## src/rtl/seq_eight_bit_mult.sv

```systemverilog
// Sequential 8x8 -> 16 multiplier that time-shares one external 4x4 multiplier over four cycles.
// Optional two's-complement mode is enabled by defining SEQ_MULT_SIGNED_EN.
module seq_eight_bit_mult (
    input  logic        clk,
    input  logic        rst,
    input  logic        start,
    input  logic [7:0]  M,
    input  logic [7:0]  Q,
    output logic [3:0]  mul_a,
    output logic [3:0]  mul_b,
    input  logic [7:0]  mul_p,
    output logic        busy,
    output logic        done,
    output logic [15:0] P
);

    typedef enum logic [1:0] {
        S_IDLE = 2'd0,
        S_MUL  = 2'd1,
        S_DONE = 2'd2
    } state_t;

    state_t      state_q;
    logic [1:0]  step_q;
    logic [7:0]  ml_q;
    logic [7:0]  ql_q;
    logic [15:0] acc_q;
    logic [15:0] p_q;
    logic        busy_q;
    logic        done_q;
    logic [15:0] term_d;
    logic [15:0] acc_d;
    logic        accept_d;
    logic [7:0]  ml_d;
    logic [7:0]  ql_d;

`ifdef SEQ_MULT_SIGNED_EN
    logic        neg_q;

    // Magnitude of an 8-bit two's-complement value; -128 wraps to 0x80, which is the correct magnitude.
    function automatic logic [7:0] mag8(input logic signed [7:0] v);
        return v[7] ? 8'(~v + 8'd1) : v;
    endfunction

    function automatic logic [15:0] apply_sign(input logic [15:0] v, input logic neg);
        return neg ? 16'(~v + 16'd1) : v;
    endfunction

    assign ml_d = mag8($signed(M));
    assign ql_d = mag8($signed(Q));
`else
    assign ml_d = M;
    assign ql_d = Q;
`endif

    assign accept_d = start && (state_q != S_MUL);

    always_comb begin
        mul_a = 4'd0;
        mul_b = 4'd0;
        if (state_q == S_MUL) begin
            mul_a = step_q[0] ? ml_q[7:4] : ml_q[3:0];
            mul_b = step_q[1] ? ql_q[7:4] : ql_q[3:0];
        end
    end

    always_comb begin
        term_d = 16'd0;
        case (step_q)
            2'd0:    term_d = {8'd0, mul_p};
            2'd1,
            2'd2:    term_d = {4'd0, mul_p, 4'd0};
            default: term_d = {mul_p, 8'd0};
        endcase
        acc_d = acc_q + term_d;
    end

    always_ff @(posedge clk) begin
        if (rst) begin
            state_q <= S_IDLE;
            step_q  <= 2'd0;
            ml_q    <= 8'd0;
            ql_q    <= 8'd0;
            acc_q   <= 16'd0;
            p_q     <= 16'd0;
            busy_q  <= 1'b0;
            done_q  <= 1'b0;
`ifdef SEQ_MULT_SIGNED_EN
            neg_q   <= 1'b0;
`endif
        end else begin
            done_q <= 1'b0;
            case (state_q)
                S_MUL: begin
                    step_q <= step_q + 2'd1;
                    if (step_q == 2'd3) begin
                        state_q <= S_DONE;
                        acc_q   <= acc_d;
                        busy_q  <= 1'b0;
                        done_q  <= 1'b1;
`ifdef SEQ_MULT_SIGNED_EN
                        p_q     <= apply_sign(acc_d, neg_q);
`else
                        p_q     <= acc_d;
`endif
                    end else begin
                        acc_q <= acc_d;
                    end
                end
                default: begin
                    // IDLE and DONE behave identically on start; DONE falls back to IDLE otherwise.
                    if (accept_d) begin
                        state_q <= S_MUL;
                        step_q  <= 2'd0;
                        ml_q    <= ml_d;
                        ql_q    <= ql_d;
                        acc_q   <= 16'd0;
                        busy_q  <= 1'b1;
`ifdef SEQ_MULT_SIGNED_EN
                        neg_q   <= M[7] ^ Q[7];
`endif
                    end else begin
                        state_q <= S_IDLE;
                    end
                end
            endcase
        end
    end

    assign busy = busy_q;
    assign done = done_q;
    assign P    = p_q;

endmodule

```

## config.mk

```make
export PLATFORM = ihp-sg13g2
export DESIGN_NAME = seq_eight_bit_mult
export DESIGN_NICKNAME = d
export VERILOG_FILES = /design/src/rtl/seq_eight_bit_mult.sv
export SDC_FILE = /design/constraint.sdc
export NUM_CORES = 1
export LEC_CHECK = 0
export ABC_AREA = 1
export BUFFER_PORTS_ARGS = -buffer_cell sg13g2_buf_2
export CAP_MARGIN = 20
export CORE_AREA = 18 18 129 132
export CTS_CLUSTER_DIAMETER = 30
export DETAILED_ROUTE_END_ITERATION = 8
export DIE_AREA = 0 0 147 150
export GPL_ROUTABILITY_DRIVEN = 0
export HOLD_SLACK_MARGIN = 0.15
export PLACE_DENSITY = 0.78
export REMOVE_ABC_BUFFERS = 1
export SETUP_SLACK_MARGIN = 0.05
export SYNTH_ARGS = -nofsm -noshare
export SYNTH_HDL_FRONTEND = slang
export SYNTH_SLANG_ARGS = --single-unit
```

## constraint.sdc

```tcl
create_clock -name clk -period 2 [get_ports clk]
set_clock_uncertainty 0.15 [all_clocks]
set_input_delay 0.1 -clock clk [delete_from_list [all_inputs] [get_ports clk]]
set_output_delay 0.1 -clock clk [all_outputs]
set_load 0.1 [all_outputs]
```

# --- Word-level counts from Yosys, hierarchy flattened ---
# Index checks and enable logic that the tools add are counted.
word_totals:
  register_bits: 54
  elab_cells: 41
classes:
  n_mux: 16
  reduce_logical: 8
  n_eq_ne: 6
  n_addsub: 2
  n_bitwise: 1
op_table:
  columns: ["op", "count"]
  rows:
  - ["two-way mux 16 bit", 2]
  - ["case mux 16 bit (2 select lines)", 1]
  - ["adder 16 bit", 1]
  - ["two-way mux 4 bit", 4]
  - ["two-way mux 2 bit", 4]
  - ["AND reduction 2 bit", 3]
  - ["two-way mux 1 bit", 5]
  - ["equality test 2 x 1 -> 1 bit, second input constant", 2]
  - ["equality test 2 bit, second input constant", 2]
  - ["!= test 2 x 1 -> 1 bit, second input constant", 2]
  - ["OR reduction 2 bit", 2]
  - ["adder 2 x 1 -> 2 bit, second input constant", 1]
  - ["logical NOT 2 bit", 1]
  - ["nonzero test 2 bit", 1]
  - ["logical AND 1 bit", 1]
  - ["NOT 1 bit", 1]

# --- Depth between registers and ports, before layout ---
# Gate-level depths: netlist of the first run.
logic_depth:
  depth_word: 5
  ltp_mapped: 24
  depth_no_buf: 23

# --- Least setup slack after synthesis of the first run ---
# OpenSTA, ideal clock, no wires.
synth_path:
  path_type: "flip-flop to flip-flop"
  start: "register step_q[1]"
  end: "register acc_q[15]"
  path_stages_with_launch: 25
  path_buffers: 1
  setup_time_ps: 126
  arrival_ps: 1633
  path_slack_ps: 91
  synth_period_minus_slack_ps: 1909
  path_cell_list: "dfrbpq_1 > nor2_2 > buf_4 > nand3_1 > o21ai_1 > nand2_1 > nand2_1 > nand2_2 > nand3_1 > nand3_1 > nand2_2 > nand2_2 > nand2_2 > nand3_1 > nand2_1 > nand2_1 > nand2_1 > nand2_1 > nand2_2 > nand2_2 > nand2_1 > nand2_1 > nand2_1 > nand3_1 > a21oi_1"
synth_via:
  elab_chain_cells: 5
synth_rtl:
  columns: ["item", "line", "source"]
  rows:
  - ["start: declaration", "24", "logic [1:0] step_q;"]
  - ["start signal: assignment", "95", "step_q <= step_q + 2'd1;"]
  - ["equality test 2 x 1 -> 1 bit / equality test 2 bit (equally long branches)", "69", "case (step_q)"]
  - ["OR reduction 2 bit", "69", null]
  - ["case mux 16 bit (2 select lines) *", "69", null]
  - ["adder 16 bit *", "75", "acc_d = acc_q + term_d;"]
  - ["two-way mux 16 bit *", "93", "case (state_q)"]
  - ["end signal: assignment", "84", "acc_q <= 16'd0;"]
  - ["end signal: assignment", "98", "acc_q <= acc_d;"]
  - ["end signal: assignment", "107", "acc_q <= acc_d;"]
  - ["end: declaration", "27", "logic [15:0] acc_q;"]
# Mark *: on every way between the ends. The rest lies on a longest branch, timed or not.
# A chain may end at the register's enable or synchronous reset.

# --- Worst setup path in the final report of the first run ---
layout_path:
  start: "register step_q[1]"
  end: "register acc_q[14]"
# Same word-level chain as after synthesis.

==> results of run 1 <==
kinds of logic (layout without fill, tap and decap cells):
family / Yosys count / count (layout) / share of synthesized area [%]
other: 1 / 54 / 0.136
XOR/XNOR: 12 / 12 / 3.27
AO/OA/AOI/OAI: 106 / 106 / 18.4
flip-flops: 54 / 54 / 49.7
AND/OR/NAND/NOR: 135 / 135 / 20.3
buffers and inverters: 72 / 220 / 8.19
critical path, cell delays in order, from the launching register on:
cell	delay [ns]
sg13g2_dfrbpq_1	0.19
sg13g2_nor2_2	0.11
sg13g2_nand3_1	0.13
sg13g2_o21ai_1	0.14
sg13g2_buf_1	0.10
sg13g2_nand2_2	0.05
sg13g2_nand2_2	0.05
sg13g2_nand2_2	0.06
sg13g2_nand3_1	0.06
sg13g2_nand3_1	0.11
sg13g2_nand2_2	0.06
sg13g2_nand2_2	0.05
sg13g2_nand2_2	0.03
sg13g2_nand3_1	0.10
sg13g2_nand2_1	0.07
sg13g2_nand3_1	0.12
sg13g2_nand2_2	0.06
sg13g2_nand3_1	0.12
sg13g2_nand2_2	0.06
sg13g2_nand2_2	0.04
sg13g2_nand2b_1	0.05
sg13g2_nand3_1	0.07
sg13g2_a21oi_1	0.08
repair_timing:
item                                    CTS  global route
pin swaps                                 7             5
hold buffers                             32             1
hold endpoints to repair                 36             9
gates resized for setup                   7            14
endpoints found under the setup margin    8            24
setup buffers                            39            12
cloned                                    0             0
cells in the mapped netlist (all sizes together):
library cell	n	area, sq um
nor2	22	167
a21oi	54	490
dfrbpq	54	2650
xnor2	8	116
xor2	4	58.1
nand2b	4	36.3
nand2	78	588
a22oi	9	97.6
nor2b	13	118
and3	2	25.4
nand3	16	145
tiehi	1	7.26
inv	56	305
buf	16	131
o21ai	43	390
how the worst min path moves through the flow:
stage / end / slack, ns / depth (start not counted)
after floorplan: acc_q[0] / 0.003 / 1
after global placement: ml_q[2] / 0.13 / 2
after detailed placement: ql_q[3] / 0.13 / 2
after CTS: acc_q[11] / -0.1 / 2
after global routing: acc_q[15] / 0.17 / 6
final: ql_q[6] / 0.15 / 2
layout by cell type, fill, tap and decap left out, drive strengths merged:
cell	n
buf	129
nand2	78
inv	58
tiehi	54
dfrbpq	54
a21oi	54
o21ai	43
dlygate4sd3	33
nor2	22
nand3	16
nor2b	13
a22oi	9
xnor2	8
nand2b	4
xor2	4
and3	2
flip-flops by register name (all words and copies together), names as in the netlist:
register and cells:
P 16, ml_q 8, acc_q 16, busy 1
step_q 2, done 1, state_q 2, ql_q 8
area by class of cell:
cell class / count / area, sq um
repair buffers: 153 / 1510
multi-input cells: 253 / 2290
inverters: 56 / 305
clock buffers: 9 / 131
clock inverters: 2 / 10.9
tie cells: 54 / 392
flip-flops and latches: 54 / 2650
fillers: 661 / 4810
power breakdown:
part | switching (mW) | internal, mW
sequential | 0.0128 | 1.51
clock | 0.226 | 0.169
combinational | 0.204 | 0.136
routing by layer:
layer   part of all wire (%)  vias to the layer above  wire [microns]  GRT usage (%)
Metal5                  0.46                        -              53         0.0971
Metal4                   5.3                        6             603          0.753
Metal3                    42                       89            4800           11.0
Metal2                    53                     1299            6030           19.4
Metal1                     -                     1609               -              -
==> impl.org, run 1 <==
** Clocking
- TritonCTS built the clock tree.
- CTS buffer count :: 9
- Clock-pin slew was measured on the worst setup and hold paths at about 0.05 ns.
- No sink is reached through more buffers than the 2 on the longest clock path.
- Total clock sinks :: 54
- Clock latency on the worst-skew pair :: 0.23 ns
- The H-tree generated during clock tree synthesis spans 3 levels.
- Root Driver :: sg13g2_buf_4

** Global route
- The initial antenna violation count came to 0.
- Entering global routing, the biggest net connects 9 pins.
- Vias in the first global route :: 3045
- GR Overflow Total :: 0
- First-pass GRT wire length :: 18700 microns
- Global routing consumed, over all layers together, 7.50% of the routing resources.

** Floorplanning
- Die width :: 147 microns
- The floorplan has 29 rows.
- During tapcell insertion the tool placed 0 well taps.
- For this configuration, the core starts out at a cell density of approximately 44%.
- Core area :: between 10000 and 15000 sq um
- 53 I/O pins were placed.
- Overall die area :: 22100 sq um
- Vert. Die Dim :: 150 microns

** Worst setup path
- Critical Path Sink Type :: flop
- Start point of the critical path :: step_q[1]
- STA puts the critical path data required time at between 1.5 and 2 ns.
- The startpoint identified for the worst register-to-register timing path is step_q[1].
- Of all nets on the critical path, the largest fanout is 6.
- Critical path endpoint :: acc_q[14]
- Data on the critical path arrives at its endpoint at between 2 and 2.5 ns.
- Worst reg2reg setup slack :: -0.18 ns
- Cell count of the worst reg-to-reg path :: 22
- The endpoint identified for the worst register-to-register timing path is acc_q[14].
- Crit path launch type :: flop
- Critical setup path kind :: flop to flop

** Detailed routing
- Total routed wirelength :: between 10000 and 15000 microns
- Average wire length per cell after detail routing :: 19.8 microns
- In this run, the number of DRC markers left after iteration 0 of detailed routing was 213.
- DRC violation count after routing :: 0
- Number of nets still failing antenna checks after routing :: 0
- Total number of vias :: about 3000
- After detailed routing, the number of vias per cell comes to 5.17.
- Before antenna repair, the detailed router went through 4 iterations.

** Yosys
- Counting distinct cell types in the post-synthesis netlist gives 18.
- For this run, the number of Yosys warnings is 1.
- Seq/Total Area, Yosys :: between 40% and 50%
- Cell count after synthesis :: 380
- After synthesis the cells add up to about 5300 sq um.
- Flip-flop and latch count after synthesis :: 54
- Dividing the synthesized area by the synthesized cell count gives 14.0 sq um.

** Layout
- Once layout is complete, the cells apart from fillers number 581.
- Number of antenna cells inserted :: 0
- At the end of the flow the core is filled with cells to 60.3%.
- After the last flow step, the layout net total stands at 608.
- The post-route netlist has 15.7% of its cells at a drive strength greater than 1.
- The area growth from synthesis to layout is 37.1%.
- After routing the design area is 7290 sq um.

** Placed design
- Placed standard-cell area :: 6300 sq um
- IO buf count :: between 50 and 60
- Detail Placement HPWL :: 7900 microns
- Before CTS, the worst setup slack after placement is -0.0555 ns.
- Once placement completed, the tool counted placed cells totaling a little over 500.

** STA
- The number of max-slew violations in the final report was 0.
- Setup violations remaining at the end of the flow were counted as 9.
- Final count of hold timing violations :: 0
- For the pin with the worst max-slew slack, the measured transition is 0.224 ns.
- Setup repair after global routing could not meet its margin everywhere.
- Across all setup checks in the final design, the least slack found is -0.183 ns.
- Top achievable clock speed :: 0.458 GHz
- Dividing the final minimum period by the clock period gives 109%.
- Final hold slack :: 0.147 ns
- Pins over their fanout limit :: 0
- Setup total negative slack :: -0.973 ns
- In this run the tightest slew margin relative to its limit is approximately nine tenths.
- Final critical delay including setup and external delays :: 2.18 ns

** Run
- Across the run, the number of max-cap violations was 0.

** Power
- The analysis attributes to cell leakage a power of 341 nW.
- The design draws about 2.3 mW.
- Power spread over the standard cell area amounts to 309 nW/um^2.
- Highest ir drop seen on vdd :: 0.00662 V

** Status
- The final reports fail on negative setup slack.
- The flow ran to the end, but the final reports show violations.

** Min path
- The min-delay analysis places its worst path in the category flop to flop.
- In this run the most critical hold path is launched from ql_q[6].
Note: power is estimated with default switching activity, not from simulation.
==> run 2, diff against run 1 <==
RECOVER_POWER = 25   (was unset)
clock period = 1.97 ns   (was 2 ns; I/O delays follow)
==> run 2 against run 1 <==
The flow still finishes with violations (negative setup slack). Clock power is 5% higher. Via count is 1.1% higher. Flip-flop and latch count stayed put. Global-route usage is 0.087 points higher. First-iteration DRC count is 16% higher. Sequential share of layout area is 0.36 points lower. Sequential power hardly changed. Design area is 1.1% higher. Register-to-register slack better by 0.07 ns. Largest power group unchanged. Highest routed layer unchanged.
==> impl.org, run 2 (synthesis results as in run 1) <==
** Placed design
- IO buf count :: 52
- The wire-length estimate of the detail-placed layout is 7840 microns.
- At the placement stage, the worst setup path has a slack of -0.0449 ns.

** Global route
- The initial antenna violation count is 0.
- Entering global routing, the biggest net connects 9 pins.
- After global routing the overflow that remains totals 0.
- The first global-routing pass estimated 18700 microns of wire.
- The via count of the first global-routing pass is 3073.
- Total routing usage reported by global routing :: 7.59%

** STA
- For the pin with the worst max-slew slack, the measured transition is 0.425 ns.
- The number of max-slew violations in the final report was 0.
- Static timing analysis puts the maximum clock frequency at approximately 0.48 GHz.
- Final count of hold timing violations :: 0
- The worst path in the final design needs a cycle of between 2 and 2.5 ns, including I/O delays and setup.
- Final hold slack :: 0.149 ns
- Final setup vio count :: 8
- Across all setup checks in the final design, the least slack found is -0.111 ns.
- In this run the tightest slew margin relative to its limit is between 80% and 90%.
- The max-fanout violation count came to 0.
- Post-route clock period utilization :: 106%
- Setup repair after global routing could not meet its margin everywhere.

** Detailed routing
- In the detailed route, the total length drawn on Metal4 is approximately 530 microns.
- Average wire length per cell after detail routing :: slightly below 20 microns
- Number of nets still failing antenna checks after routing :: 0
- Using the TritonRoute via totals, the vias-per-cell ratio works out to 5.16.
- Routed length on Metal3 :: 4930 microns
- Total routed wirelength :: 11600 microns
- Number of detailed-route iterations in the first pass :: 4
- In this run, the number of DRC markers left after iteration 0 of detailed routing was 247.
- Metal2 Routed Length :: 6110 microns
- In the routed design, unresolved DRC markers number 0.
- Total number of vias :: 3036

** Layout
- Leaving out fill and tap cells, the most frequent cell in the layout is sg13g2_buf_1.
- In the final layout, the share of cells above drive strength 1 is 13.8%.
- Final Net Count :: 615
- Highest-count cells in the layout ignoring fill and taps :: sg13g2_buf_1 (83), sg13g2_nand2_1 (59), sg13g2_inv_1 (58), sg13g2_tiehi (54), sg13g2_dfrbpq_1 (52)
- Relative to the synthesized area, the layout overhead comes to 38.5%.
- The repair_antennas step left the layout with diodes totalling 0.

** Power
- Leakage power :: 338 nW
- Power Dens Cells :: 313 nW/um^2
- Highest ir drop seen on vdd :: 0.00436 V

** Worst setup path
- For this run, the slowest stage of the critical path takes about 0.19 ns.
- The number of buffers and inverters on the critical path is 2.
- Critical setup path kind :: flop to flop
- The endpoint identified for the worst register-to-register timing path is acc_q[14].
- Crit-path max FO :: 5
- Among cell families on the critical path, the largest total delay comes from simple AND/OR/NAND/NOR gates.
- The worst register-to-register path has a depth of 23.
- The critical path starts at step_q[1].
- STA classifies the critical path startpoint as a flop.
- STA puts the critical path data arrival time at 2.04 ns.
- Dominant cell type by count on the critical path :: sg13g2_nand2_2
- Slowest stage cell, crit path :: sg13g2_dfrbpq_2
- Critical Path Sink Type :: flop
- In this run the critical register-to-register path is launched from step_q[1].
- The worst register-to-register path has a setup slack of -0.11 ns.
- Critical path required time :: 1.93 ns
- Cell Chain, Critical Path :: nor2_2, buf_2, buf_1, a21oi_2, nor2b_2, nand2_2, nand2_2, nand2_2, nand3_1, nand3_1, nand2_2, nand2_2, nand2_2, nand3_1, nand2_1, nand3_1, nand2_1, nand3_1, nand2_2, nand2_2, nand2b_1, nand3_1, a21oi_1

** Run
- Max-cap violations in this run came to 0.

** Min path
- Instance count along the most critical hold path :: 2
- Path class of the lowest-slack min-delay path :: flop to flop
- For hold timing, the worst endpoint is ql_q[6].
- The startpoint identified for the worst hold timing path is ql_q[6].

** Status
- The run finished, with violations left.
- The checks that failed: negative setup slack.

** Floorplanning
- In this run the horizontal extent of the chip is 147 microns.
- The region available for standard cell placement spans 12100 sq um.
- In this run the core area contains 29 standard-cell rows.
- Tap cells :: 0
- Overall die area :: ~22000 sq um
- In this run the count of I/O pins placed on the die edge is 53.
- The die is approximately 150 microns tall.
- Initial Utilization :: a little over two fifths

** Clocking
- Clock edge transition at the registers on the reported setup and hold paths :: 0.05 ns
- The clock tree synthesis step divided the H-tree into 3 levels.
- The clock net in this run drives a total of 54 sinks.
- Root Driver :: sg13g2_buf_4
- CTS buffer count :: 9
- TritonCTS built the clock tree.
- Clock latency on the worst-skew pair :: 0.24 ns
- The clock passes through at most 2 buffers.
==> run 2: cell count changes in the layout (fill, tap and decap cells not counted), sizes merged <==
cell | before | now
buf | 129 | 133
dlygate4sd3 | 33 | 36
==> run 2: per-stage QoR <==
| stage | setup TNS, ns | power [mW] | cells | instance area, sq um | util, % |
|---|---|---|---|---|---|
| after floorplan | -1.04 | 1.74 | 417 | 5570 | - |
| after global placement | 0 | 1.83 | 508 | 6330 | 52.3 |
| after detailed placement | -0.131 | 1.83 | 508 | 6330 | 52.3 |
| after CTS | -0.0108 | 2.30 | 599 | 7390 | 61.1 |
| after global routing | -3.03 | 2.41 | 588 | 7370 | 60.9 |
| final | -0.649 | 2.31 | 588 | 7370 | 60.9 |
==> run 2: timing repair <==
item                                    CTS  global route
gates resized for setup                  12            14
endpoints found under the setup margin    7            23
setup buffers                            47             7
endpoints found under the hold margin    40             9
hold buffers                             33             3
pin swaps                                 8            14
==> run 2: power breakdown <==
group	total (mW)	internal [mW]	switching (mW)
clock	0.414	0.172	0.242
combinational	0.350	0.142	0.208
sequential	1.54	1.53	0.0137
==> run 2: worst max-delay path by stage <==
stage / endpoint / slack (ns) / depth (start not counted)
after detailed placement: acc_q[15] / -0.04 / 24
after global placement: acc_q[15] / 0.06 / 24
final: acc_q[14] / -0.11 / 23
after floorplan: acc_q[15] / -0.19 / 23
after global routing: acc_q[14] / -0.33 / 21
after CTS: acc_q[14] / -0.01 / 21
==> run 2: per-layer routing <==
layer   GRT usage, %  up-vias  part of all wire, %
Metal3          10.9       75                   43
Metal1             -     1624                    -
Metal4         0.968        4                  4.6
Metal5             0        -                 0.11
Metal2          19.8     1333                   53
==> run 2: cell type report <==
class,count,area [sq um]
flip-flops and latches,54,2650
repair buffers,160,1570
tie cells,54,392
fillers,632,4730
clock buffers,9,131
inverters,56,305
multi-input cells,253,2320
clock inverters,2,10.9
==> run 2: worst min-delay path, cell delays in order, from the launching register on <==
cell             delay (ns)
sg13g2_dfrbpq_1        0.18
sg13g2_inv_1           0.04
sg13g2_a21oi_1         0.05
==> run 3, diff against run 2 <==
CORE_AREA = 18 18 122 125   (was 18 18 129 132)
DIE_AREA = 0 0 140 143   (was 0 0 147 150)
PLACE_DENSITY = 0.86   (was 0.78)
==> run 3 against run 2 <==
The run still ends with negative setup slack unresolved. Combinational power is 3% lower. Register-to-register slack worse by 0.26 ns. Critical path depth up 2. Design area decreased by 2.5%. Largest power group unchanged.
==> impl.org, run 3 (synthesis results as in run 1) <==
** STA
- Final hold slack :: 0.147 ns
- Worst Setup Slack, final :: -0.370 ns
- Count of pins over their slew limit :: 0
- Final count of hold timing violations :: 0
- Final setup vio count :: 16
- Slew at the pin closest to its max-slew limit :: around 0.43 ns
- Unrepaired setup endpoints after global routing :: true
- Post-route clock period utilization :: 119%
- Max transition margin :: 83.0%
- Top achievable clock speed :: between 0.4 and 0.5 GHz
- Pins over their fanout limit :: 0
- Setup total negative slack :: -3.14 ns
- After layout, the minimum clock period comes to around 2.3 ns.

** Min path
- Hold worst-path end :: ql_q[6]
- The worst hold path passes through 2 cells.
- Startpoint of the lowest-slack hold path :: ql_q[6]
- Path class of the lowest-slack min-delay path :: flop to flop

** Worst setup path
- The worst register-to-register path begins at step_q[1].
- Along the worst path, the maximum fanout reaches 5.
- R2r endpoint :: acc_q[4]
- STA classifies the critical path startpoint as a flop.
- By startpoint and endpoint, the worst setup path is classified as flop to flop.
- For the worst setup path, the data arrival time is 2.30 ns.
- Critical Path Sink Type :: flop
- Cell count of the worst reg-to-reg path :: 25
- The setup check on the worst reg-to-reg path leaves a slack of -0.37 ns.
- Critical path required time :: 1.93 ns

** Clocking
- Clock-pin slew was measured on the worst setup and hold paths at 0.05 ns.
- Counting the buffers created by CTS gives 9.
- For this design, the sink count on the clock tree is between 50 and 60.
- The tree is rooted in a sg13g2_buf_4.
- Maximum buffer depth of the clock tree :: 2
- The H-tree was split into 3 levels.
- TritonCTS built the clock tree.
- For the worst-skew pair, the clock arrives at the later sink with an insertion delay of around 0.24 ns.

** Detailed routing
- Using the TritonRoute via totals, the vias-per-cell ratio works out to ~5.4.
- The final route contains 3122 vias.
- DRC violation count after routing :: 0
- For this block, the initial DRC count from the detailed router was 191.
- The pre-antenna-repair detailed-routing pass consisted of 4 iterations.
- Number of nets still failing antenna checks after routing :: 0
- Average wire length per cell after detail routing :: 20.9 microns
- Summed over all layers, the routed wires come to 12100 microns.

** Placed design
- Detail Placement HPWL :: 8290 microns
- Pre-CTS WS :: -0.129 ns
- After detailed placement, the design holds a cell count of roughly 510.
- IO buf count :: 52
- Placed standard-cell area :: 6310 sq um

** Floorplanning
- Across the placement rows, the number of tap cells is 0.
- The floorplan step defined a die boundary enclosing 20000 sq um.
- Count of boundary I/O pins :: 53
- Core area :: 11000 sq um
- The die is 143 microns tall.
- The floorplan has 28 rows.
- The die is 140 microns wide.
- For this configuration, the core starts out at a cell density of 48.5%.

** Layout
- The count of cells in the finished layout, fillers not included, comes to 581.
- Synth-to-layout area growth :: 35.1%
- Final Net Count :: 608
- Fraction of final layout cells with drive strength greater than 1 :: 12.7%
- Highest-count cells in the layout ignoring fill and taps :: sg13g2_buf_1 (88), sg13g2_nand2_1 (61), sg13g2_inv_1 (58), sg13g2_tiehi (54)
- Layout fillers :: 569
- Most frequent standard cell in the layout excluding fill and tap cells :: sg13g2_buf_1
- After routing the design area is 7190 sq um.
- The repair_antennas step left the layout with diodes totalling 0.

** Global route
- The first global-routing pass estimated 19400 microns of wire.
- The total overflow left after global routing is 0.
- The via count of the first global-routing pass came to around 3100.
- Global routing used 8.58% of the available tracks across all layers.
- Number of antenna violations at the first check in global routing :: 0
- Entering global routing, the biggest net connects 9 pins.

** Power
- Summed over all cells, the static leakage comes to 273 nW.
- Power spread over the standard cell area amounts to approximately 320 nW/um^2.
- Highest ir drop seen on vdd :: 0.00340 V

** Run
- Count of max-cap constraint violations :: 0

** Status
- The run finished, with violations left.
- The final reports fail on negative setup slack.
[run 3: changes by cell type in the layout (fill, tap and decap cells not counted), sizes merged]
cell         change
dlygate4sd3     -11
buf              +4
[run 3: how the worst max path moves through the flow]
stage | startpoint | end | slack [ns]
detailed placement | step_q[1] | acc_q[14] | -0.13
global route | step_q[1] | P[4] | -0.50
finish | step_q[1] | acc_q[4] | -0.37
floorplan | step_q[0] | acc_q[15] | -0.19
global placement | step_q[0] | acc_q[15] | 0.02
CTS | step_q[0] | acc_q[15] | -0.09
[run 3: timing repair]
item / CTS / global route
endpoints found under the setup margin: 9 / 20
pin swaps: 7 / 6
gates resized for setup: 12 / 7
setup buffers: 31 / 20
hold buffers: 25 / 0
endpoints found under the hold margin: 39 / 0
[run 3: routing by layer]
layer	routed length (microns)	part of all wire, %	track usage (%)	up-vias
Metal2	6270	52	23.3	1383
Metal4	989	8.2	0.771	0
Metal5	0	0	0	-
Metal1	-	-	-	1611
Metal3	4860	40	12.0	128
[run 3: power by group]
part	total (mW)	internal (mW)	switching, mW
registers	1.55	1.53	0.0137
clock network	0.411	0.172	0.239
logic	0.340	0.129	0.210
total	2.30	1.83	0.463
[run 3: cell type report]
class	count	area, sq um	area share, %
Clock buffer	9	131	1.82
Tie cell	54	392	5.45
Inverter	56	305	4.24
Clock inverter	2	10.9	0.151
Sequential cell	54	2650	36.9
Multi-Input combinational cell	253	2290	31.9
Timing Repair Buffer	153	1410	19.6
[run 3: worst max-delay path, cell delays in order (launching register included)]
cell and delay, ns:
sg13g2_dfrbpq_2 0.20, sg13g2_nor2_2 0.10, sg13g2_buf_2 0.11, sg13g2_nand3_1 0.11
sg13g2_o21ai_1 0.08, sg13g2_buf_1 0.11, sg13g2_nand2_2 0.06, sg13g2_nand2_2 0.06
sg13g2_nand2_2 0.05, sg13g2_buf_1 0.07, sg13g2_buf_1 0.06, sg13g2_buf_1 0.07
sg13g2_buf_1 0.06, sg13g2_buf_1 0.06, sg13g2_buf_1 0.06, sg13g2_buf_1 0.06
sg13g2_buf_1 0.06, sg13g2_buf_1 0.06, sg13g2_buf_1 0.07, sg13g2_buf_1 0.07
sg13g2_buf_1 0.07, sg13g2_buf_1 0.06, sg13g2_nand2_1 0.05, sg13g2_xnor2_1 0.12
sg13g2_nand2_1 0.07, sg13g2_a21oi_1 0.07
[run 3: per-stage QoR]
step	utilization [%]	power, mW
3_3_place_gp	57.5	1.82
4_1_cts	65.0	2.29
5_1_grt	65.5	2.39
3_5_place_dp	57.5	1.84
6_report	65.5	2.30
2_1_floorplan	-	1.74
